<file path="src/rtl/uart_pkg.sv">
// Shared UART definitions: arbiter state encoding and the default frame width
// used by uart_rx, uart_tx and uart_tx_arbiter.
package uart_pkg;

  localparam int unsigned DataWidthDefault = 8;

  typedef enum logic [1:0] {
    Idle     = 2'd0,
    Issue    = 2'd1,
    WaitBusy = 2'd2,
    WaitDone = 2'd3
  } arb_state_e;

endpackage

</file>
<file path="src/rtl/uart_tx_arbiter_rr_pick.sv">
// Round-robin pick: the first set request at or above the pointer, wrapping
// modulo NumReq. The scan wraps explicitly, so NumReq need not be a power of two.
module rr_pick #(
  parameter int unsigned NumReq   = 4,
  parameter int unsigned IdxWidth = $clog2(NumReq)
) (
  input  logic [NumReq-1:0]   req_i,
  input  logic [IdxWidth-1:0] ptr_i,
  output logic                found_o,
  output logic [IdxWidth-1:0] idx_o
);

  int unsigned cand;

  // Scanning from the farthest offset down to offset 0 lets the nearest request win.
  always_comb begin
    found_o = 1'b0;
    idx_o   = '0;
    cand    = 0;
    for (int i = NumReq - 1; i >= 0; i--) begin
      cand = int'(ptr_i) + i;
      if (cand >= NumReq) cand = cand - NumReq;
      if (req_i[IdxWidth'(cand)]) begin
        found_o = 1'b1;
        idx_o   = IdxWidth'(cand);
      end
    end
  end

endmodule

</file>
<file path="src/rtl/uart_tx_arbiter.sv">
// Shares one UART transmitter between NumReq byte producers, with round-robin
// selection and an optional per-requester lock for multi-byte messages.
//
// state    | meaning
// Idle     | pick a winner (locked owner only, if locked), accept its byte
// Issue    | one-cycle tx_start_o pulse with the latched byte
// WaitBusy | wait for the transmitter to raise busy (unbounded)
// WaitDone | wait for busy to fall, then update the lock and the pointer
module uart_tx_arbiter
  import uart_pkg::*;
#(
  parameter int unsigned NumReq    = 4,
  parameter int unsigned DataWidth = DataWidthDefault
) (
  input  logic                        clk_i,
  input  logic                        rst_i,
  input  logic [NumReq-1:0]           req_valid_i,
  input  logic [NumReq*DataWidth-1:0] req_data_i,
  input  logic [NumReq-1:0]           req_lock_i,
  output logic [NumReq-1:0]           req_ready_o,
  output logic [NumReq-1:0]           grant_o,
  output logic                        tx_start_o,
  output logic [DataWidth-1:0]        tx_data_o,
  input  logic                        tx_busy_i,
  output logic                        active_o
);

  localparam int unsigned IdxWidth = $clog2(NumReq);

  arb_state_e           state_q, state_d;
  logic [IdxWidth-1:0]  rr_ptr_q, rr_ptr_d;
  logic [IdxWidth-1:0]  owner_q, owner_d;
  logic                 lock_q, lock_d;
  logic [DataWidth-1:0] tx_data_q, tx_data_d;

  logic [NumReq-1:0]    owner_oh;
  logic [NumReq-1:0]    eligible;
  logic                 pick_found;
  logic [IdxWidth-1:0]  pick_idx;

  assign owner_oh = NumReq'(1) << owner_q;
  assign eligible = lock_q ? (req_valid_i & owner_oh) : req_valid_i;

  rr_pick #(
    .NumReq   (NumReq),
    .IdxWidth (IdxWidth)
  ) u_rr_pick (
    .req_i   (eligible),
    .ptr_i   (rr_ptr_q),
    .found_o (pick_found),
    .idx_o   (pick_idx)
  );

  always_comb begin
    state_d     = state_q;
    rr_ptr_d    = rr_ptr_q;
    owner_d     = owner_q;
    lock_d      = lock_q;
    tx_data_d   = tx_data_q;
    req_ready_o = '0;
    tx_start_o  = 1'b0;
    grant_o     = owner_oh;
    case (state_q)
      Idle: begin
        grant_o = lock_q ? owner_oh : '0;
        if (pick_found) begin
          req_ready_o = NumReq'(1) << pick_idx;
          owner_d     = pick_idx;
          tx_data_d   = req_data_i[pick_idx*DataWidth +: DataWidth];
          state_d     = Issue;
        end
      end
      Issue: begin
        tx_start_o = 1'b1;
        state_d    = WaitBusy;
      end
      WaitBusy: begin
        if (tx_busy_i) state_d = WaitDone;
      end
      WaitDone: begin
        if (!tx_busy_i) begin
          state_d = Idle;
          if (req_lock_i[owner_q]) begin
            lock_d = 1'b1;
          end else begin
            lock_d   = 1'b0;
            rr_ptr_d = (owner_q == IdxWidth'(NumReq - 1)) ? '0 : owner_q + IdxWidth'(1);
          end
        end
      end
      default: state_d = Idle;
    endcase
    // A byte is not consumed while reset is held, so never advertise acceptance.
    if (rst_i) req_ready_o = '0;
  end

  always_ff @(posedge clk_i) begin
    if (rst_i) begin
      state_q   <= Idle;
      rr_ptr_q  <= '0;
      owner_q   <= '0;
      lock_q    <= 1'b0;
      tx_data_q <= '0;
    end else begin
      state_q   <= state_d;
      rr_ptr_q  <= rr_ptr_d;
      owner_q   <= owner_d;
      lock_q    <= lock_d;
      tx_data_q <= tx_data_d;
    end
  end

  assign tx_data_o = tx_data_q;
  assign active_o  = (state_q != Idle);

endmodule
</file>
<file path="config.mk">
export PLATFORM = ihp-sg13g2
export DESIGN_NAME = uart_tx_arbiter
export DESIGN_NICKNAME = d
export VERILOG_FILES = /design/src/rtl/uart_pkg.sv /design/src/rtl/uart_tx_arbiter_rr_pick.sv /design/src/rtl/uart_tx_arbiter.sv
export SDC_FILE = /design/constraint.sdc
export NUM_CORES = 1
export LEC_CHECK = 0
export BUFFER_PORTS_ARGS = -buffer_cell sg13g2_buf_4
export CELL_PAD_IN_SITES_DETAIL_PLACEMENT = 0
export CELL_PAD_IN_SITES_GLOBAL_PLACEMENT = 1
export CORE_MARGIN = 35
export CORE_UTILIZATION = 33
export DETAILED_ROUTE_END_ITERATION = 10
export PLACE_DENSITY = 0.76
export RECOVER_POWER = 25
export SLEW_MARGIN = 30
export SYNTH_ARGS = -nofsm -noshare
export SYNTH_HDL_FRONTEND = slang
export SYNTH_HIERARCHICAL = 1
export SYNTH_SLANG_ARGS = --single-unit
</file>
<file path="constraint.sdc">
create_clock -name clk_i -period 1.5 [get_ports clk_i]
set_input_delay 0.075 -clock clk_i [delete_from_list [all_inputs] [get_ports clk_i]]
set_output_delay 0.075 -clock clk_i [all_outputs]
set_load 0.1 [all_outputs]
</file>
<file path="ihp-sg13g2_excerpts/config.mk">
# Some lines of ihp-sg13g2/config.mk
# The design's config.mk overrides what is set with ?=.
export DONT_USE_CELLS += \
sg13g2_lgcp_1 \
sg13g2_sighold \
sg13g2_slgcp_1 \
sg13g2_dfrbp_2
export MIN_ROUTING_LAYER    ?= Metal2
export MAX_ROUTING_LAYER    ?= Metal5
</file>
<file path="ihp-sg13g2_excerpts/tech.lef">
# Some lines of ihp-sg13g2/lef/sg13g2_tech.lef
LAYER Metal2
  TYPE ROUTING ;
  DIRECTION VERTICAL ;
  PITCH 0.48 ;
  WIDTH 0.20 ;
END Metal2
LAYER Metal3
  TYPE ROUTING ;
  DIRECTION HORIZONTAL ;
  PITCH 0.42 ;
  WIDTH 0.20 ;
END Metal3
LAYER Metal4
  TYPE ROUTING ;
  DIRECTION VERTICAL ;
  PITCH 0.48 ;
  WIDTH 0.20 ;
END Metal4
LAYER Metal5
  TYPE ROUTING ;
  DIRECTION HORIZONTAL ;
  PITCH 0.42 ;
  WIDTH 0.20 ;
END Metal5
# Some lines of ihp-sg13g2/lef/sg13g2_stdcell.lef
SITE CoreSite
  CLASS CORE ;
  SIZE 0.48 BY 3.78 ;
END CoreSite
</file>
<file path="ihp-sg13g2_excerpts/setRC.tcl">
# Some lines of ihp-sg13g2/setRC.tcl
# kohm/um and pF/um, for estimates until the routed wires are extracted.
set_layer_rc -layer Metal2 -resistance 2.53519E-03 -capacitance 1.69121E-04
set_layer_rc -layer Metal3 -resistance 1.54329E-03 -capacitance 1.82832E-04
set_layer_rc -layer Metal4 -resistance 6.31424E-04 -capacitance 1.66454E-04
set_layer_rc -layer Metal5 -resistance 6.84051E-04 -capacitance 8.57431E-05
set_wire_rc -signal -resistance 2.07259E-03 -capacitance 1.73072E-04
set_wire_rc -clock -resistance 2.48603E-03 -capacitance 1.44812E-04
</file>
<file path="ihp-sg13g2_excerpts/cells.lib">
/* An excerpt, not the whole library; the values are those that the flow read. It holds, for a
   selection of cell families, the type with the most instances after synthesis of the first run. It
   also covers part of the worst setup path after layout of the first run. Delay tables are given
   for some arcs of that path, cut to the rows and columns near its slews and loads. Where several
   tables fit an arc's edges, the slowest sets its delay; tables that set no delay on this path are
   left out. Everything else is left out. */
/* ihp-sg13g2/lib/sg13g2_stdcell_typ_1p20V_25C.lib */
library (sg13g2_stdcell_typ_1p20V_25C) {
  delay_model : table_lookup;
  capacitive_load_unit (1,pf);
  leakage_power_unit : "1pW";
  time_unit : "1ns";
  voltage_unit : "1V";
  nom_temperature : 25;
  nom_voltage : 1.2;
  operating_conditions (sg13g2_stdcell_typ_1p20V_25C) {
    process : 1;
    temperature : 25;
    voltage : 1.2;
  }
  lu_table_template (TIMING_DELAY_7x7ds1) {
    variable_1 : input_net_transition;
    variable_2 : total_output_net_capacitance;
  }
  cell (sg13g2_a21oi_1) {
    area : 9.072;
    cell_leakage_power : 114.477;
    pin (Y) {
      direction : "output";
      function : "!((A1*A2)+B1)";
      max_capacitance : 0.3;
      timing () {
        related_pin : "A2";
        timing_sense : negative_unate;
        timing_type : combinational;
        cell_fall (TIMING_DELAY_7x7ds1) {
          index_1 ("0.0186, 0.0966, 0.174");
          index_2 ("0.001, 0.0234");
          values ( \
            "0.0437264, 0.138243", \
            "0.0725252, 0.175583", \
            "0.0914559, 0.207923" \
          );
        }
      }
    }
    pin (A1) {
      direction : "input";
      capacitance : 0.00301392;
    }
    pin (A2) {
      direction : "input";
      capacitance : 0.00304949;
    }
    pin (B1) {
      direction : "input";
      capacitance : 0.00287829;
    }
  }
  cell (sg13g2_buf_1) {
    area : 7.2576;
    pin (X) {
      direction : "output";
      function : "A";
      max_capacitance : 0.3;
      timing () {
        related_pin : "A";
        timing_sense : positive_unate;
        timing_type : combinational;
        cell_rise (TIMING_DELAY_7x7ds1) {
          index_1 ("0.0966, 0.174");
          index_2 ("0.001, 0.0234");
          values ( \
            "0.0829743, 0.149228", \
            "0.103788, 0.170779" \
          );
        }
      }
    }
    pin (A) {
      direction : "input";
      capacitance : 0.00226339;
    }
  }
  cell (sg13g2_buf_2) {
    area : 9.072;
    pin (X) {
      direction : "output";
      function : "A";
      max_capacitance : 0.6;
      timing () {
        related_pin : "A";
        timing_sense : positive_unate;
        timing_type : combinational;
        cell_rise (TIMING_DELAY_7x7ds1) {
          index_1 ("0.0186, 0.0966, 0.174, 0.3294");
          index_2 ("0.001, 0.0468");
          values ( \
            "0.0560683, 0.126202", \
            "0.0935084, 0.164723", \
            "0.117733, 0.190429", \
            "0.152792, 0.229717" \
          );
        }
      }
    }
    pin (A) {
      direction : "input";
      capacitance : 0.00261926;
    }
  }
  cell (sg13g2_dfrbpq_1) {
    area : 48.9888;
    cell_leakage_power : 510.516;
    pin (Q) {
      direction : "output";
      function : "IQ";
      max_capacitance : 0.3;
    }
    pin (CLK) {
      direction : "input";
      capacitance : 0.00276968;
    }
    pin (D) {
      direction : "input";
      capacitance : 0.00141962;
    }
    pin (RESET_B) {
      direction : "input";
      capacitance : 0.00508666;
    }
    ff (IQ,IQN) {
      clear : "RESET_B'";
      clocked_on : "CLK";
      next_state : "D";
    }
  }
  cell (sg13g2_dfrbpq_2) {
    area : 50.8032;
    pin (Q) {
      direction : "output";
      function : "IQ";
      max_capacitance : 0.6;
      timing () {
        related_pin : "CLK";
        timing_sense : non_unate;
        timing_type : rising_edge;
        cell_rise (TIMING_DELAY_7x7ds1) {
          index_1 ("0.0186, 0.0966");
          index_2 ("0.001, 0.0468");
          values ( \
            "0.167479, 0.239245", \
            "0.205028, 0.276785" \
          );
        }
      }
    }
    pin (CLK) {
      direction : "input";
      capacitance : 0.00277906;
    }
    pin (D) {
      direction : "input";
      capacitance : 0.00142328;
    }
    pin (RESET_B) {
      direction : "input";
      capacitance : 0.00513072;
    }
    ff (IQ,IQN) {
      clear : "RESET_B'";
      clocked_on : "CLK";
      next_state : "D";
    }
  }
  cell (sg13g2_mux4_1) {
    area : 38.1024;
    pin (X) {
      direction : "output";
      function : "(A0*(!S0*!S1))+(A1*(S0*!S1))+(A2*(!S0*S1))+(A3*(S0*S1))";
      max_capacitance : 0.3;
      timing () {
        related_pin : "S0";
        timing_sense : negative_unate;
        timing_type : combinational;
        when : "(A2 * !A3 * S1)";
        cell_fall (TIMING_DELAY_7x7ds1) {
          index_1 ("0.0186, 0.0966");
          index_2 ("0.001, 0.0234, 0.039");
          values ( \
            "0.194835, 0.275779, 0.316005", \
            "0.234428, 0.315231, 0.355565" \
          );
        }
      }
    }
    pin (A0) {
      direction : "input";
      capacitance : 0.0027824;
    }
    pin (A1) {
      direction : "input";
      capacitance : 0.00275974;
    }
    pin (A2) {
      direction : "input";
      capacitance : 0.00278105;
    }
    pin (A3) {
      direction : "input";
      capacitance : 0.00284281;
    }
    pin (S0) {
      direction : "input";
      capacitance : 0.00824878;
    }
    pin (S1) {
      direction : "input";
      capacitance : 0.00501805;
    }
  }
  cell (sg13g2_nand2_2) {
    area : 10.8864;
    pin (Y) {
      direction : "output";
      function : "!(A*B)";
      max_capacitance : 0.6;
      timing () {
        related_pin : "B";
        timing_sense : negative_unate;
        timing_type : combinational;
        cell_fall (TIMING_DELAY_7x7ds1) {
          index_1 ("0.0186, 0.0966");
          index_2 ("0.001, 0.0468, 0.078");
          values ( \
            "0.0335398, 0.133185, 0.199677", \
            "0.0573555, 0.170153, 0.237361" \
          );
        }
      }
    }
    pin (A) {
      direction : "input";
      capacitance : 0.00559162;
    }
    pin (B) {
      direction : "input";
      capacitance : 0.00571313;
    }
  }
  cell (sg13g2_nand3_1) {
    area : 9.072;
    cell_leakage_power : 87.1848;
    pin (Y) {
      direction : "output";
      function : "!(A*B*C)";
      max_capacitance : 0.3;
    }
    pin (A) {
      direction : "input";
      capacitance : 0.00287977;
    }
    pin (B) {
      direction : "input";
      capacitance : 0.00300949;
    }
    pin (C) {
      direction : "input";
      capacitance : 0.00297917;
    }
  }
  cell (sg13g2_o21ai_1) {
    area : 9.072;
    cell_leakage_power : 126.64;
    pin (Y) {
      direction : "output";
      function : "!((A1+A2)*B1)";
      max_capacitance : 0.3;
    }
    pin (A1) {
      direction : "input";
      capacitance : 0.00337155;
    }
    pin (A2) {
      direction : "input";
      capacitance : 0.0033406;
    }
    pin (B1) {
      direction : "input";
      capacitance : 0.00320963;
    }
  }
}
</file>
---- Word level (Yosys, flattened, before mapping) ----
Cells that the tools add are included.
operators by class
  order comparisons ....................... 9
  reduce and logical (&&, ||, !) cells .... 6
  mux-type cells .......................... 35
  equality and inequality tests ........... 7
  multipliers ............................. 0
  bitwise gates (word level) .............. 3
  div/mod/pow operators ................... 0
  add/subtract/negate cells ............... 8
  shift operators ......................... 3
operators by type and width
  operator                                                                              number
  32-bit by 6-bit variable part select with 8-bit output                                1
  2-bit 2-to-1 mux                                                                      12
  4-bit 2-to-1 mux                                                                      6
  2-bit by 3-bit less-than comparator with 1-bit output (second input constant)         5
  1-bit 2-to-1 mux                                                                      11
  1-bit binary-select mux with 2-bit select                                             5
  3-bit greater-or-equal comparator (second input constant)                             3
  2-bit case mux with 4 select lines                                                    1
  1-bit by 2-bit << shifter with 4-bit output (first input constant)                    2
  2-bit by 1-bit subtractor with 2-bit output (second input constant)                   4
  2-bit by 2-bit adder with 3-bit output (second input constant)                        2
  2-bit equality test (second input constant)                                           3
  2-bit != test (second input constant)                                                 3
  3-bit AND reduction                                                                   2
  4-bit bitwise AND                                                                     1
  2-bit AND reduction                                                                   2
  2-bit by 1-bit adder with 3-bit output (second input constant)                        1
  2-bit by 3-bit greater-or-equal comparator with 1-bit output (second input constant)  1
  2-bit by 1-bit adder with 2-bit output (second input constant)                        1
  2-bit by 1-bit equality test with 1-bit output (second input constant)                1
  2-bit zero test                                                                       1
  1-bit NOT                                                                             2
  2-bit nonzero test                                                                    1
word-level totals
  memory bits (writable) .................. 0
  bits in latches ......................... 0
  bits of input ports ..................... 43
  memory bits (read-only) ................. 0
  memories ................................ 0
  register bits after elaboration ......... 15

---- Longest topological paths before layout ----
Gate-level depths: netlist of the first run.
  depth after elaboration ................. 13
  gate-level depth with buffers ........... 11
  depth with buffers taken out ............ 8

---- Modules after synthesis ----
The synthesis of the first run kept the hierarchy.
by module, submodules not included
  module           instances  area each (um2)  cells an instance  sequential area each (um2)
  uart_tx_arbiter  1          1941.4           113                734.8
  rr_pick          1          130.6            12                 0.0

---- Worst setup path before layout of the first run ----
OpenSTA, ideal clock, no wires.
  path type ............................... flip-flop to output port
  start ................................... reg owner_q[1]
  end ..................................... out req_ready_o[2]
  arrival time ............................ 2.173 ns
  buffers on the path ..................... 2
  data required time ...................... 1.425 ns
  stages on the path, launching flop included .. 10
  setup slack ............................. -0.748 ns
  cells stage by stage .................... dfrbpq_1 buf_4 nand2_1 a21oi_1 nand3b_1 o21ai_1 a221oi_1 buf_8 inv_1 nor3_1
between the ends
  word-level cells in the longest chain between the ends .. 13
ends and longest elaborated chain
  what                                           line                           source
  from (decl)                                    uart_tx_arbiter.sv:32          logic [IdxWidth-1:0] owner_q, owner_d;
  from (signal assigned)                         uart_tx_arbiter.sv:107         owner_q <= owner_d;
  1-bit by 2-bit << shifter with 4-bit output *  uart_tx_arbiter.sv:41          assign owner_oh = NumReq'(1) << owner_q;
  4-bit bitwise AND *                            uart_tx_arbiter.sv:42          assign eligible = lock_q ? (req_valid_i & owner_oh) : req_valid_i;
  4-bit 2-to-1 mux *                             uart_tx_arbiter.sv:42
  net eligible[3]                                uart_tx_arbiter.sv:37          logic [NumReq-1:0] eligible;
  1-bit binary-select mux with 2-bit select      uart_tx_arbiter_rr_pick.sv:23  if (req_i[IdxWidth'(cand)]) begin
  1-bit 2-to-1 mux (implied by the code)         uart_tx_arbiter_rr_pick.sv:23
  2-bit 2-to-1 mux (3 in series)                 uart_tx_arbiter_rr_pick.sv:23
  2-bit 2-to-1 mux *                             uart_tx_arbiter_rr_pick.sv:23
  net pick_idx[1]                                uart_tx_arbiter.sv:39          logic [IdxWidth-1:0] pick_idx;
  1-bit by 2-bit << shifter with 4-bit output *  uart_tx_arbiter.sv:67          req_ready_o = NumReq'(1) << pick_idx;
  4-bit 2-to-1 mux *                             uart_tx_arbiter.sv:66          if (pick_found) begin
  4-bit 2-to-1 mux *                             uart_tx_arbiter.sv:63          case (state_q)
  4-bit 2-to-1 mux *                             uart_tx_arbiter.sv:94          if (rst_i) req_ready_o = '0;
  to (decl)                                      uart_tx_arbiter.sv:20          output logic [NumReq-1:0] req_ready_o,
Mark *: on every way through the listed nets, which the timed path passes. The rest lies on a longest branch. The select of a mux whose other input is x is not followed.

---- Worst setup path in the final report of the first run ----
  start ................................... reg owner_q[0]
  end ..................................... reg tx_data_q[3] (netlist: tx_data_o[3])
between the ends
  word-level cells in the longest chain between the ends .. 10
ends and longest elaborated chain
  what                                                      line                           source
  1-bit by 2-bit << shifter with 4-bit output *             uart_tx_arbiter.sv:41
  4-bit bitwise AND *                                       uart_tx_arbiter.sv:42
  4-bit 2-to-1 mux *                                        uart_tx_arbiter.sv:42
  net eligible[3]                                           uart_tx_arbiter.sv:37
  1-bit binary-select mux with 2-bit select                 uart_tx_arbiter_rr_pick.sv:23
  1-bit 2-to-1 mux (implied by the code)                    uart_tx_arbiter_rr_pick.sv:23
  2-bit 2-to-1 mux (3 in series)                            uart_tx_arbiter_rr_pick.sv:23
  2-bit 2-to-1 mux *                                        uart_tx_arbiter_rr_pick.sv:23
  net pick_idx[1]                                           uart_tx_arbiter.sv:39
  32-bit by 6-bit variable part select with 8-bit output *  uart_tx_arbiter.sv:69          tx_data_d = req_data_i[pick_idx*DataWidth +: DataWidth];
  to (signal assigned)                                      uart_tx_arbiter.sv:109         tx_data_q <= tx_data_d;
  to (decl)                                                 uart_tx_arbiter.sv:34          logic [DataWidth-1:0] tx_data_q, tx_data_d;
Marked as above.
A chain may end at the register's enable or synchronous reset.

---- The excerpt's cells in the synthesized netlist of the first run ----
cells by type
  library cell      number  area of all instances (um2)
  a21oi_1           17      154.2
  dfrbpq_1          15      734.8
  o21ai_1           13      117.9
  nand3_1           10      90.7
  mux4_1            9       342.9
  buf_1             4       29.0
  buf_2             2       18.1
  other types (20)  55      584.2
  total             125     2072.0

---- Worst setup path after layout of the first run, arc by arc ----
Loads are pin plus wire capacitance. Wire resistance can move a delay away from a plain table lookup.
launch
  path type ............................... flip-flop to flip-flop
  clock arrival at the launching flip-flop .. 0.1820 ns
arcs
  library cell  timing arc  edges         wire delay to the input (ns)  slew at the input (ns)  load capacitance (pF)  cell delay (ns)  output arrival (ns)
  dfrbpq_2      CLK to Q    rise to rise  0.0000                        0.0368                  0.0238                 0.2118           0.3937
  nand2_2       B to Y      rise to fall  0.0003                        0.0600                  0.0116                 0.0708           0.4649
  a21oi_2       A1 to Y     fall to rise  0.0002                        0.0516                  0.0226                 0.1186           0.5837
  buf_1         A to X      rise to rise  0.0004                        0.1172                  0.0052                 0.1008           0.6849
  a21oi_1       A2 to Y     rise to fall  0.0001                        0.0338                  0.0054                 0.0682           0.7531
  a221oi_1      A2 to Y     fall to rise  0.0001                        0.0728                  0.0111                 0.2301           0.9833
  buf_2         A to X      rise to rise  0.0002                        0.2000                  0.0195                 0.1531           1.1366
  buf_2         A to X      rise to rise  0.0002                        0.0551                  0.0236                 0.1084           1.2451
  mux4_1        S0 to X     rise to fall  0.0003                        0.0585                  0.0044                 0.2273           1.4727
  nand3_1       C to Y      fall to rise  0.0000                        0.0418                  0.0045                 0.0512           1.5239
  a21oi_1       A1 to Y     rise to fall  0.0000                        0.0467                  0.0031                 0.0591           1.5830
end of the path
  arrival time ............................ 1.5831 ns
  data required time ...................... 1.5606 ns
  setup slack ............................. -0.0224 ns

==> out/metrics.yaml, run 1 <==
status: "complete, but fails checks"
violations: "setup timing"
final.fill_count: 352
wl_um: 6920
overflow: 0
yosys.cell_types.count: 27
drcViolationCount: 0
leakagePower_nw: 192
r2r_setup_slack_ns: -0.02
antenna_found_initial: 0
die_area_mm2: 0.0223
htree_levels: 2
postLayoutCoreUtil_pct: 55.0
slew_headroom_pct: 82.1
crit_type: "reg2reg"
finalCriticalPeriod_ns: 1.52
avgRoutedWirePerCell_um: 31.0
multi_input_area_mm2: 0.00118
ys_seq_area_share_pct: 35.5
fmax_mhz: 657
synth_comb_area_leader: "simple AND/OR/NAND/NOR gates"
drv_cap: 0
layout-drive-gt1-share_pct: 37.2
dp_hpwl_um: 5770
r2r-end: "tx_data_o[3]"
drv_fanout: 0
vias: 1260
metal4_usage_pct: 0.0404
cpMaxStageDelayCell: "a221oi_1"
cts_hold_buf: 0
grt_pass1_vias: 1292
layout_common_cells: "58 x buf_4, 27 x buf_1, 15 x tiehi, 13 x o21ai_1, 13 x a21oi_1"
final_common_cell: "buf_4"
syn_to_final_growth_pct: 58.8
first_pass_iters: 4
track_usage_pct: 4.02
holdWs_ns: 0.0386
fin_total_pwr_mw: 1.32
slowest_delay_ns: 0.23
dp.cells: 203
setup_tns_ns: -0.0549
final_nets: 267
core_mm2: 0.00599
dpl_worst_slack_ns: -0.00715
yosysWarnings: 4
drtIter0Drc: 65
clock-sinks: 15
fin_cells: 223
fin_skew_ns: 0.00312
worstRegToRegCells: 10
syn_area_mm2: 0.00207
report.final.slew_viol_count: 0
regArea_um2: 740
tightest_slew_ns: 0.449
diodes: 0
worst_setup_path_end_kind: "register"
synth-seq-cells: 15
ios: 61
grt_util_metal3_pct: 5.36
cellPowerDensity_mw_per_mm2: 400
period_share_pct: 101
port_buffers: 60
drtAntennaViolNets: 0
grt_max_degree: 9
vias_per_cell: 5.65
post_dp_cell_area_mm2: 0.00305
grtUsagemetal2_pct: 11.3
setup-violations-final: 3
path_cells: "nand2_2 > a21oi_2 > buf_1 > a21oi_1 > a221oi_1 > buf_2 > buf_2 > mux4_1 > nand3_1 > a21oi_1"
endpoint: "tx_data_o[3]"
gp_congestion: 0.527
fin_ws_ns: -0.0224
cp.arrival_ns: 1.58
rsz0062_at_grt: "yes"
numCtsBuffers: 5
rows: 20
design_area_mm2: 0.00329
clk_pin_slew_ns: 0.04
cp_max_fo: 5
cts_tree: "built"
die_w_um: 149
taps: 0
r2r-start: "owner_q[0]"
hold_path_class: "in2reg"
yosys.area_share.simple_pct: 19.2
critical_path.startpoint: "owner_q[0]"
ctsLongestPathBuffers: 2
postSynthCellCount: 125
hold_violations: 0
initial_core_util_pct: 34.6
synthMuxAreaShare_pct: 19.2
clock_latency_ns: 0.18
worstSetupStartpointType: "register"
peakVddDrop_mv: 2.70
fp.dieH_um: 149
synth_xor_xnor_area_share_pct: 0
avgSynthCellArea_um2: 16.6
crit_required_ns: 1.56
cts-root-buf: "buf_4"
busiest_layer: "Metal2"
grt_pass1_wl_um: 9460
synth-compound-area-share_pct: 16.4
[worst min-delay path by stage]
stage	slack, ns	depth (start not counted)	startpoint	endpoint
after global placement	0.23	2	rst_i	tx_data_o[2]
after global routing	0.03	2	rst_i	tx_data_o[2]
after detailed placement	0.23	2	rst_i	tx_data_o[0]
final	0.04	2	rst_i	tx_data_o[0]
after CTS	0.04	2	rst_i	tx_data_o[0]
after floorplan	0.21	2	tx_busy_i	state_q[0]
[area by class of cell]
cell class / count / share of cell area [%]
inverter: 9 / 1.54
tie: 15 / 3.31
sequential: 15 / 22.5
multi-input combinational: 89 / 35.8
clock inverter: 1 / 0.165
clock buffer: 5 / 2.21
timing repair buffer: 89 / 34.5
[critical path, delay by kind of cell (launching register included)]
| family | cells | cell delay, ns |
|---|---|---|
| compound gates | 4 | 0.48 |
| mux | 1 | 0.23 |
| flops | 1 | 0.21 |
| simple gates | 2 | 0.12 |
| buf+inv | 3 | 0.36 |
[metal layers]
| layer | routed length (um) | share of wire [%] |
|---|---|---|
| Metal5 | 0 | 0 |
| Metal4 | 65 | 0.94 |
| Metal3 | 2550 | 37 |
| Metal2 | 4300 | 62 |
[flip-flops by register name, summed over array words and instances, names as in the netlist]
signal,cells
tx_data_o,8
owner_q,2
rr_ptr_q,2
state_q,2
lock_q,1
[power by group]
group	internal (mW)	switching, mW	total, mW
Combinational	0.189	0.298	0.487
Clock	0.124	0.0962	0.220
Sequential	0.591	0.0173	0.608
Total	0.904	0.411	1.32
[Yosys cell counts (all sizes together)]
cell type | count | area (um2)
a21o | 1 | 12.7
a21oi | 17 | 154
a221oi | 3 | 43.5
a22oi | 1 | 10.8
and2 | 1 | 9.07
and3 | 2 | 25.4
buf | 11 | 147
dfrbpq | 15 | 735
inv | 9 | 49.0
mux2 | 3 | 54.4
mux4 | 9 | 343
nand2 | 2 | 14.5
nand2b | 5 | 45.4
nand3 | 10 | 90.7
nand3b | 3 | 38.1
nor2 | 8 | 65.3
nor2b | 3 | 30.8
nor3 | 6 | 54.4
o21ai | 13 | 118
or2 | 1 | 9.07
or4 | 1 | 14.5
tiehi | 1 | 7.26
[cells by family after synthesis]
family	after synthesis
simple gates	42
compound gates	35
buf+inv	20
flops	15
mux	12
other cells	1
[repair_timing]
item | 4_1_cts | 5_1_grt
resized for setup | 9 | 10
pin swaps | 1 | 10
cloned | 0 | 0
setup buffers | 7 | 7
endpoints found under the setup margin | 7 | 12
(Power assumes the default switching activity.)
==> run 2: changes to the inputs <==
--- a/config.mk
+++ b/config.mk
@@ -8,13 +8,12 @@
 export BUFFER_PORTS_ARGS = -buffer_cell sg13g2_buf_4
 export CELL_PAD_IN_SITES_DETAIL_PLACEMENT = 0
 export CELL_PAD_IN_SITES_GLOBAL_PLACEMENT = 1
-export CORE_MARGIN = 35
+export CORE_MARGIN = 22
 export CORE_UTILIZATION = 33
 export DETAILED_ROUTE_END_ITERATION = 10
-export PLACE_DENSITY = 0.76
+export PLACE_DENSITY = 0.77
 export RECOVER_POWER = 25
 export SLEW_MARGIN = 30
 export SYNTH_ARGS = -nofsm -noshare
 export SYNTH_HDL_FRONTEND = slang
-export SYNTH_HIERARCHICAL = 1
 export SYNTH_SLANG_ARGS = --single-unit
==> constraint.sdc (replaced) <==
create_clock -name clk_i -period 1.5 [get_ports clk_i]
set_input_delay 0.3 -clock clk_i [delete_from_list [all_inputs] [get_ports clk_i]]
set_output_delay 0.3 -clock clk_i [all_outputs]
set_load 0.1 [all_outputs]
==> out/metrics.yaml, run 2 <==
worstRegToRegCells: 10  # unchanged
drtIter0Drc: 129  # +98%
overflow: 0  # unchanged
path_buf_inv: 2  # -1
switching_share_pct: 34.4  # +3.2 points
netlist_top_cells_area: "dfrbpq_1 33%, a221oi_1 11%, mux2_1 6.5%"
dp_hpwl_um: 5890  # +2.1%
syn_area_mm2: 0.00224  # +8.0%
worstHoldStart: "rst_i"
ios: 61  # unchanged
period_share_pct: 107  # +6.0 points
core_mm2: 0.00652  # +8.8%
p_switching_uw: 512  # +25%
drv_cap: 0  # unchanged
numCtsBuffers: 5  # unchanged
fin_ws_ns: -0.112  # -0.0895 ns
fin_skew_ns: 0.00562  # +0.00250 ns
grt_max_degree: 9  # unchanged
layout-drive-gt1-share_pct: 33.2  # -4.0 points
die_w_um: 126  # -15%
crit_cells: 7  # -3
postLayoutCoreUtil_pct: 56.5  # +1.5 points
grt_pass1_wl_um: 10900  # +16%
yosys.cell_types.count: 29  # +7.4%
grt_util_metal3_pct: 8.17  # +2.8 points
clk_pin_slew_ns: 0.04  # about the same
crit_type: "reg2out"
worst_setup_path_end_kind: "output port"
status: "complete, but fails checks"
taps: 0  # unchanged
die_area_mm2: 0.0160  # -28%
drcViolationCount: 0  # unchanged
fmax_mhz: 620  # -5.6%
p_seq_share_pct: 42.2  # -4.0 points
avgRoutedWirePerCell_um: 25.9  # -17%
leakagePower_nw: 205  # +6.6%
fp.dieH_um: 126  # -15%
wl_um: 7240  # +4.7%
rows: 21  # +5.0%
yosysMostFrequentCell: "a221oi_1"
avgSynthCellArea_um2: 14.0  # -16%
htree_levels: 2  # unchanged
grt_pass1_vias: 1609  # +25%
rsz0062_at_grt: "yes"
synth_common_cells: "17 x a221oi_1, 16 x nand2_1, 15 x dfrbpq_1, 15 x nor2_1"
clockPowerShare_pct: 16.7  # about the same
report.final.slew_viol_count: 0  # unchanged
finalCriticalPeriod_ns: 1.61  # +0.0895 ns
busiest_layer: "Metal2"
path_cells: "o21ai_1 > and2_2 > a22oi_1 > o21ai_1 > inv_4 > nor3_2 > buf_8"
ys_dominant_reg_cell: "dfrbpq_1"
crit_required_ns: 1.20  # -0.36 ns
critical_path.startpoint: "owner_q[0]"
track_usage_pct: 6.18  # +2.2 points
largest_reg_flops: 8  # unchanged
hold_violations: 0  # unchanged
slew_headroom_pct: 82.9  # +0.81 points
slowest_delay_ns: 0.22  # about the same
yosysWarnings: 1  # -3
vias: 1609  # +28%
clock-sinks: 15  # unchanged
final_common_cell: "buf_4"
drv_fanout: 0  # unchanged
diodes: 0  # unchanged
peakVddDrop_mv: 3.38  # +25%
internal-power_uw: 974  # +7.8%
worstSetupStartpointType: "register"
r2r-start: "owner_q[0]"
layout_common_cells: "60 x buf_4, 41 x buf_1, 17 x a221oi_1, 15 x tiehi"
postSynthCellCount: 160  # +28%
grtUsagemetal2_pct: 17.7  # +6.3 points
syn_to_final_growth_pct: 64.6
setup-violations-final: 10  # +7
antenna_found_initial: 0  # unchanged
cts_tree: "built"
dpl_worst_slack_ns: -0.00668  # +0.000465 ns
cp_max_fo: 7  # +2
hold_path_class: "in2reg"
ctsLongestPathBuffers: 2  # unchanged
gp_congestion: 0.525  # -0.38%
yosys.area.top_type: "dfrbpq_1"
metal4_usage_pct: 0.179  # +0.14 points
pwr-share-comb_pct: 41.0  # +4.0 points
clock_latency_ns: 0.19  # about the same
initial_core_util_pct: 34.3  # -0.27 points
cpMaxStageDelayCell: "dfrbpq_2"
drtAntennaViolNets: 0  # unchanged
cpMostUsedCell: "o21ai_1"
ys_seq_area_share_pct: 32.8  # -2.6 points
vias_per_cell: 5.75  # +1.7%
cp.arrival_ns: 1.31  # -0.27 ns
first_pass_iters: 4  # unchanged
hold_depth: 2  # unchanged
cts_hold_buf: 0  # unchanged
synth_top_area_share_pct: 32.8  # -2.6 points
crit_family: "compound AO/OA/AOI/OAI gates"
tightest_slew_ns: 0.429  # -0.0202 ns
violations: "setup timing"
final_nets: 322  # +21%
setup_tns_ns: -0.451  # -0.396 ns
cts-root-buf: "buf_4"
port_buffers: 60  # unchanged
synth-seq-cells: 15  # unchanged
cellPowerDensity_mw_per_mm2: 404  # +1.0%
## run 2: cell count changes after synthesis, sizes merged, moves of 6 or more
| cell | change |
|---|---|
| nand2 | +14 |
| nor2 | +7 |
| a21oi | -9 |
| a221oi | +14 |
| nand3 | -6 |
| inv | +6 |
| mux4 | -8 |
## run 2: worst paths after layout
path,to,slack [ns]
min reg2reg,tx_data_o[2],0.30
min,state_q[0],0.28
max reg2reg,tx_data_o[0],-0.03
max,req_ready_o[1],-0.11
## run 2: per-layer routing
layer	routed length (um)	up-vias
Metal5	22	-
Metal4	462	2
Metal3	2480	78
Metal2	4280	713
Metal1	-	816
## run 2: layout make-up
cell class / instances / area [um2]
clock inverters: 1 / 5.44
inverters: 15 / 88.9
multi-input cells: 120 / 1350
flip-flops and latches: 15 / 740
repair buffers: 107 / 1300
tie cells: 15 / 109
fillers: 380 / 2830
clock buffers: 7 / 87.1
## run 2: kinds of logic (layout without fill, tap and decap cells)
| logic type | after synthesis | count (layout) | share of synthesized area (%) |
|---|---|---|---|
| AOI/OAI and AO/OA | 47 | 47 | 24.1 |
| and+or+nand+nor | 64 | 64 | 25.2 |
| muxes | 9 | 9 | 8.19 |
| buffers and inverters | 24 | 130 | 9.33 |
| other | 1 | 15 | 0.324 |
| DFF | 15 | 15 | 32.8 |
## run 2: power groups by stage
| stage | sequential [mW] | combinational (mW) | clock (mW) |
|---|---|---|---|
| after floorplan | 0.752 | 0.278 | 0 |
| after global placement | 0.633 | 0.576 | 0 |
| after detailed placement | 0.636 | 0.582 | 0 |
| after CTS | 0.629 | 0.609 | 0.254 |
| after global routing | 0.631 | 0.647 | 0.271 |
| final | 0.628 | 0.610 | 0.248 |
## run 2: per-stage QoR
| stage | hold slack, ns | instances | instance area (um2) | power, mW |
|---|---|---|---|---|
| 2_1_floorplan | 0.294 | 174 | 2400 | 1.03 |
| 3_3_place_gp | 0.295 | 249 | 3330 | 1.21 |
| 3_5_place_dp | 0.295 | 249 | 3330 | 1.22 |
| 4_1_cts | 0.273 | 273 | 3630 | 1.49 |
| 5_1_grt | 0.272 | 280 | 3680 | 1.55 |
| 6_report | 0.275 | 280 | 3680 | 1.49 |
## run 2: timing repair
item,4_1_cts,5_1_grt
setup buffers,18,9
pin swaps,8,15
gates resized for setup,12,9
endpoints found under the hold margin,0,0
setup endpoints to repair,10,13
==> run 3: changes to the inputs <==
--- a/config.mk
+++ b/config.mk
@@ -13,6 +13,7 @@
 export DETAILED_ROUTE_END_ITERATION = 10
 export PLACE_DENSITY = 0.77
 export RECOVER_POWER = 25
+export SETUP_SLACK_MARGIN = 0.2
 export SLEW_MARGIN = 30
 export SYNTH_ARGS = -nofsm -noshare
 export SYNTH_HDL_FRONTEND = slang
==> out/metrics.yaml, run 3 (synthesis gave the netlist of run 2 again) <==
initial_core_util_pct: 34.3  # unchanged
rsz0062_at_grt: "yes"
slew_headroom_pct: 82.5  # -0.34 points
internal-power_mw: 1.02  # +4.9%
switching_share_pct: 34.2  # -0.22 points
first_pass_iters: 4  # unchanged
drv_cap: 0  # unchanged
clock-sinks: 15  # unchanged
status: "complete, but fails checks"
drv_fanout: 0  # unchanged
drtIter0Drc: 121  # -6.2%
vias_per_cell: 5.79  # +0.81%
cp.arrival_ns: 1.37  # +0.06 ns
worst_setup_path_end_kind: "output port"
cts_hold_buf: 0  # unchanged
track_usage_pct: 6.23  # +0.045 points
htree_levels: 2  # unchanged
crit_type: "reg2out"
dpl_worst_slack_ns: -0.0208  # -0.0142 ns
period_share_pct: 111  # +3.9 points
cp_max_fo: 6  # -1
wl_um: 7680  # +6.0%
hold_violations: 0  # unchanged
hold_depth: 2  # unchanged
grt_pass1_wl_um: 11000  # +0.79%
setup-violations-final: 12  # +2
grt_max_degree: 9  # unchanged
rows: 21  # unchanged
fin_cells: 290  # +3.6%
leakagePower_nw: 193  # -5.7%
tightest_slew_ns: 0.438  # +0.00863 ns
layout_common_cells: "58 x buf_4, 40 x buf_1, 17 x a221oi_1, 16 x buf_8, 15 x tiehi"
layout-drive-gt1-share_pct: 39.7  # +6.4 points
largest_reg_flops: 8  # unchanged
crit_required_ns: 1.20  # about the same
design_area_mm2: 0.00393  # +6.8%
dp_hpwl_um: 5580  # -5.3%
ctsLongestPathBuffers: 2  # unchanged
worstSetupStartpointType: "register"
fmax_mhz: 599  # -3.5%
finalCriticalPeriod_ns: 1.67  # +0.0578 ns
violations: "setup timing"
cts_tree: "built"
clockPowerShare_pct: 16.2  # -0.5 points
dp.cells: 249  # unchanged
die_area_mm2: 0.0160  # unchanged
fin_skew_ns: 0.00844  # +0.00282 ns
antenna_found_initial: 0  # unchanged
die_w_um: 126  # unchanged
fin_ws_ns: -0.170  # -0.0578 ns
worstRegToRegCells: 12  # +2
fp.dieH_um: 126  # unchanged
p_seq_share_pct: 40.3  # -1.9 points
final_nets: 332  # +3.1%
p_switching_uw: 532  # +3.9%
grt_pass1_vias: 1637  # +1.7%
avgRoutedWirePerCell_um: 26.5  # +2.3%
clk_pin_slew_ns: 0.04  # about the same
pwr-share-comb_pct: 43.5  # +2.5 points
diodes: 0  # unchanged
post_dp_cell_area_mm2: 0.00334  # +0.16%
peakVddDrop_mv: 3.86  # +14%
drtAntennaViolNets: 0  # unchanged
hold_path_class: "in2reg"
gp_congestion: 0.525  # about the same
drcViolationCount: 0  # unchanged
ios: 61  # unchanged
holdWs_ns: 0.259  # -0.0167 ns
taps: 0  # unchanged
final_common_cell: "buf_4"
clock_latency_ns: 0.19  # about the same
vias: 1680  # +4.4%
syn_to_final_growth_pct: 75.8
core_mm2: 0.00652  # unchanged
report.final.slew_viol_count: 0  # unchanged
overflow: 0  # unchanged
numCtsBuffers: 5  # unchanged
port_buffers: 60  # unchanged
cts-root-buf: "buf_4"
cellPowerDensity_mw_per_mm2: 395  # -2.1%
-- run 3: cell types whose count changed in the layout (fill, tap and decap cells not counted), moves of 2 or more --
cell     change
a21oi_1      -2
a21oi_2      +2
buf_2        +4
buf_4        -2
buf_8        +9
nand2_1      -5
nand2_2      +5
-- run 3: routing by layer --
layer	share of wire [%]	wire [um]	track usage, %
Metal2	59	4510	17.7
Metal3	35	2660	8.14
Metal4	6.5	500	0.417
Metal5	0	0	0
-- run 3: worst max-delay path, stage by stage, from the launching register on --
cell and delay, ns:
dfrbpq_2 0.22, and2_2 0.11, o21ai_1 0.15, buf_1 0.13, nand2_2 0.07, o21ai_1 0.11, buf_2 0.11, inv_4 0.03
nor3_2 0.11, buf_8 0.14
-- run 3: worst paths after layout --
path | endpoint | startpoint | slack (ns)
hold reg to reg | tx_data_o[3] | tx_data_o[3] | 0.30
setup reg to reg | tx_data_o[6] | owner_q[0] | -0.10
hold / removal | state_q[0] | rst_i | 0.26
setup / recovery | req_ready_o[1] | owner_q[0] | -0.17
-- run 3: cell type report --
class                           instances  area (um2)
Fill cell                             359        2580
Timing Repair Buffer                  117        1510
Multi-Input combinational cell        120        1390
Sequential cell                        15         740
Tie cell                               15         109
Inverter                               15        88.9
Clock buffer                            7        87.1
Clock inverter                          1        5.44
-- run 3: power groups by stage --
| stage | Combinational (mW) | Sequential [mW] | Clock, mW |
|---|---|---|---|
| final | 0.676 | 0.627 | 0.251 |
| after floorplan | 0.278 | 0.752 | 0 |
| after global placement | 0.577 | 0.631 | 0 |
| after CTS | 0.630 | 0.627 | 0.261 |
| after global routing | 0.712 | 0.631 | 0.273 |
| after detailed placement | 0.583 | 0.634 | 0 |
-- run 3: timing repair --
item	4_1_cts	5_1_grt
gates resized for setup	23	23
pin swaps	13	30
endpoints found under the setup margin	20	16
hold endpoints to repair	0	0
setup buffers	20	13
-- run 3: through the flow --
step / setup TNS (ns) / total power, mW / utilization, %
after floorplan: -0.273 / 1.03 / -
after global placement: 0 / 1.21 / 51.2
after detailed placement: -0.0330 / 1.22 / 51.2
after CTS: -0.177 / 1.52 / 56.9
after global routing: -1.99 / 1.62 / 60.3
final: -1.22 / 1.55 / 60.3
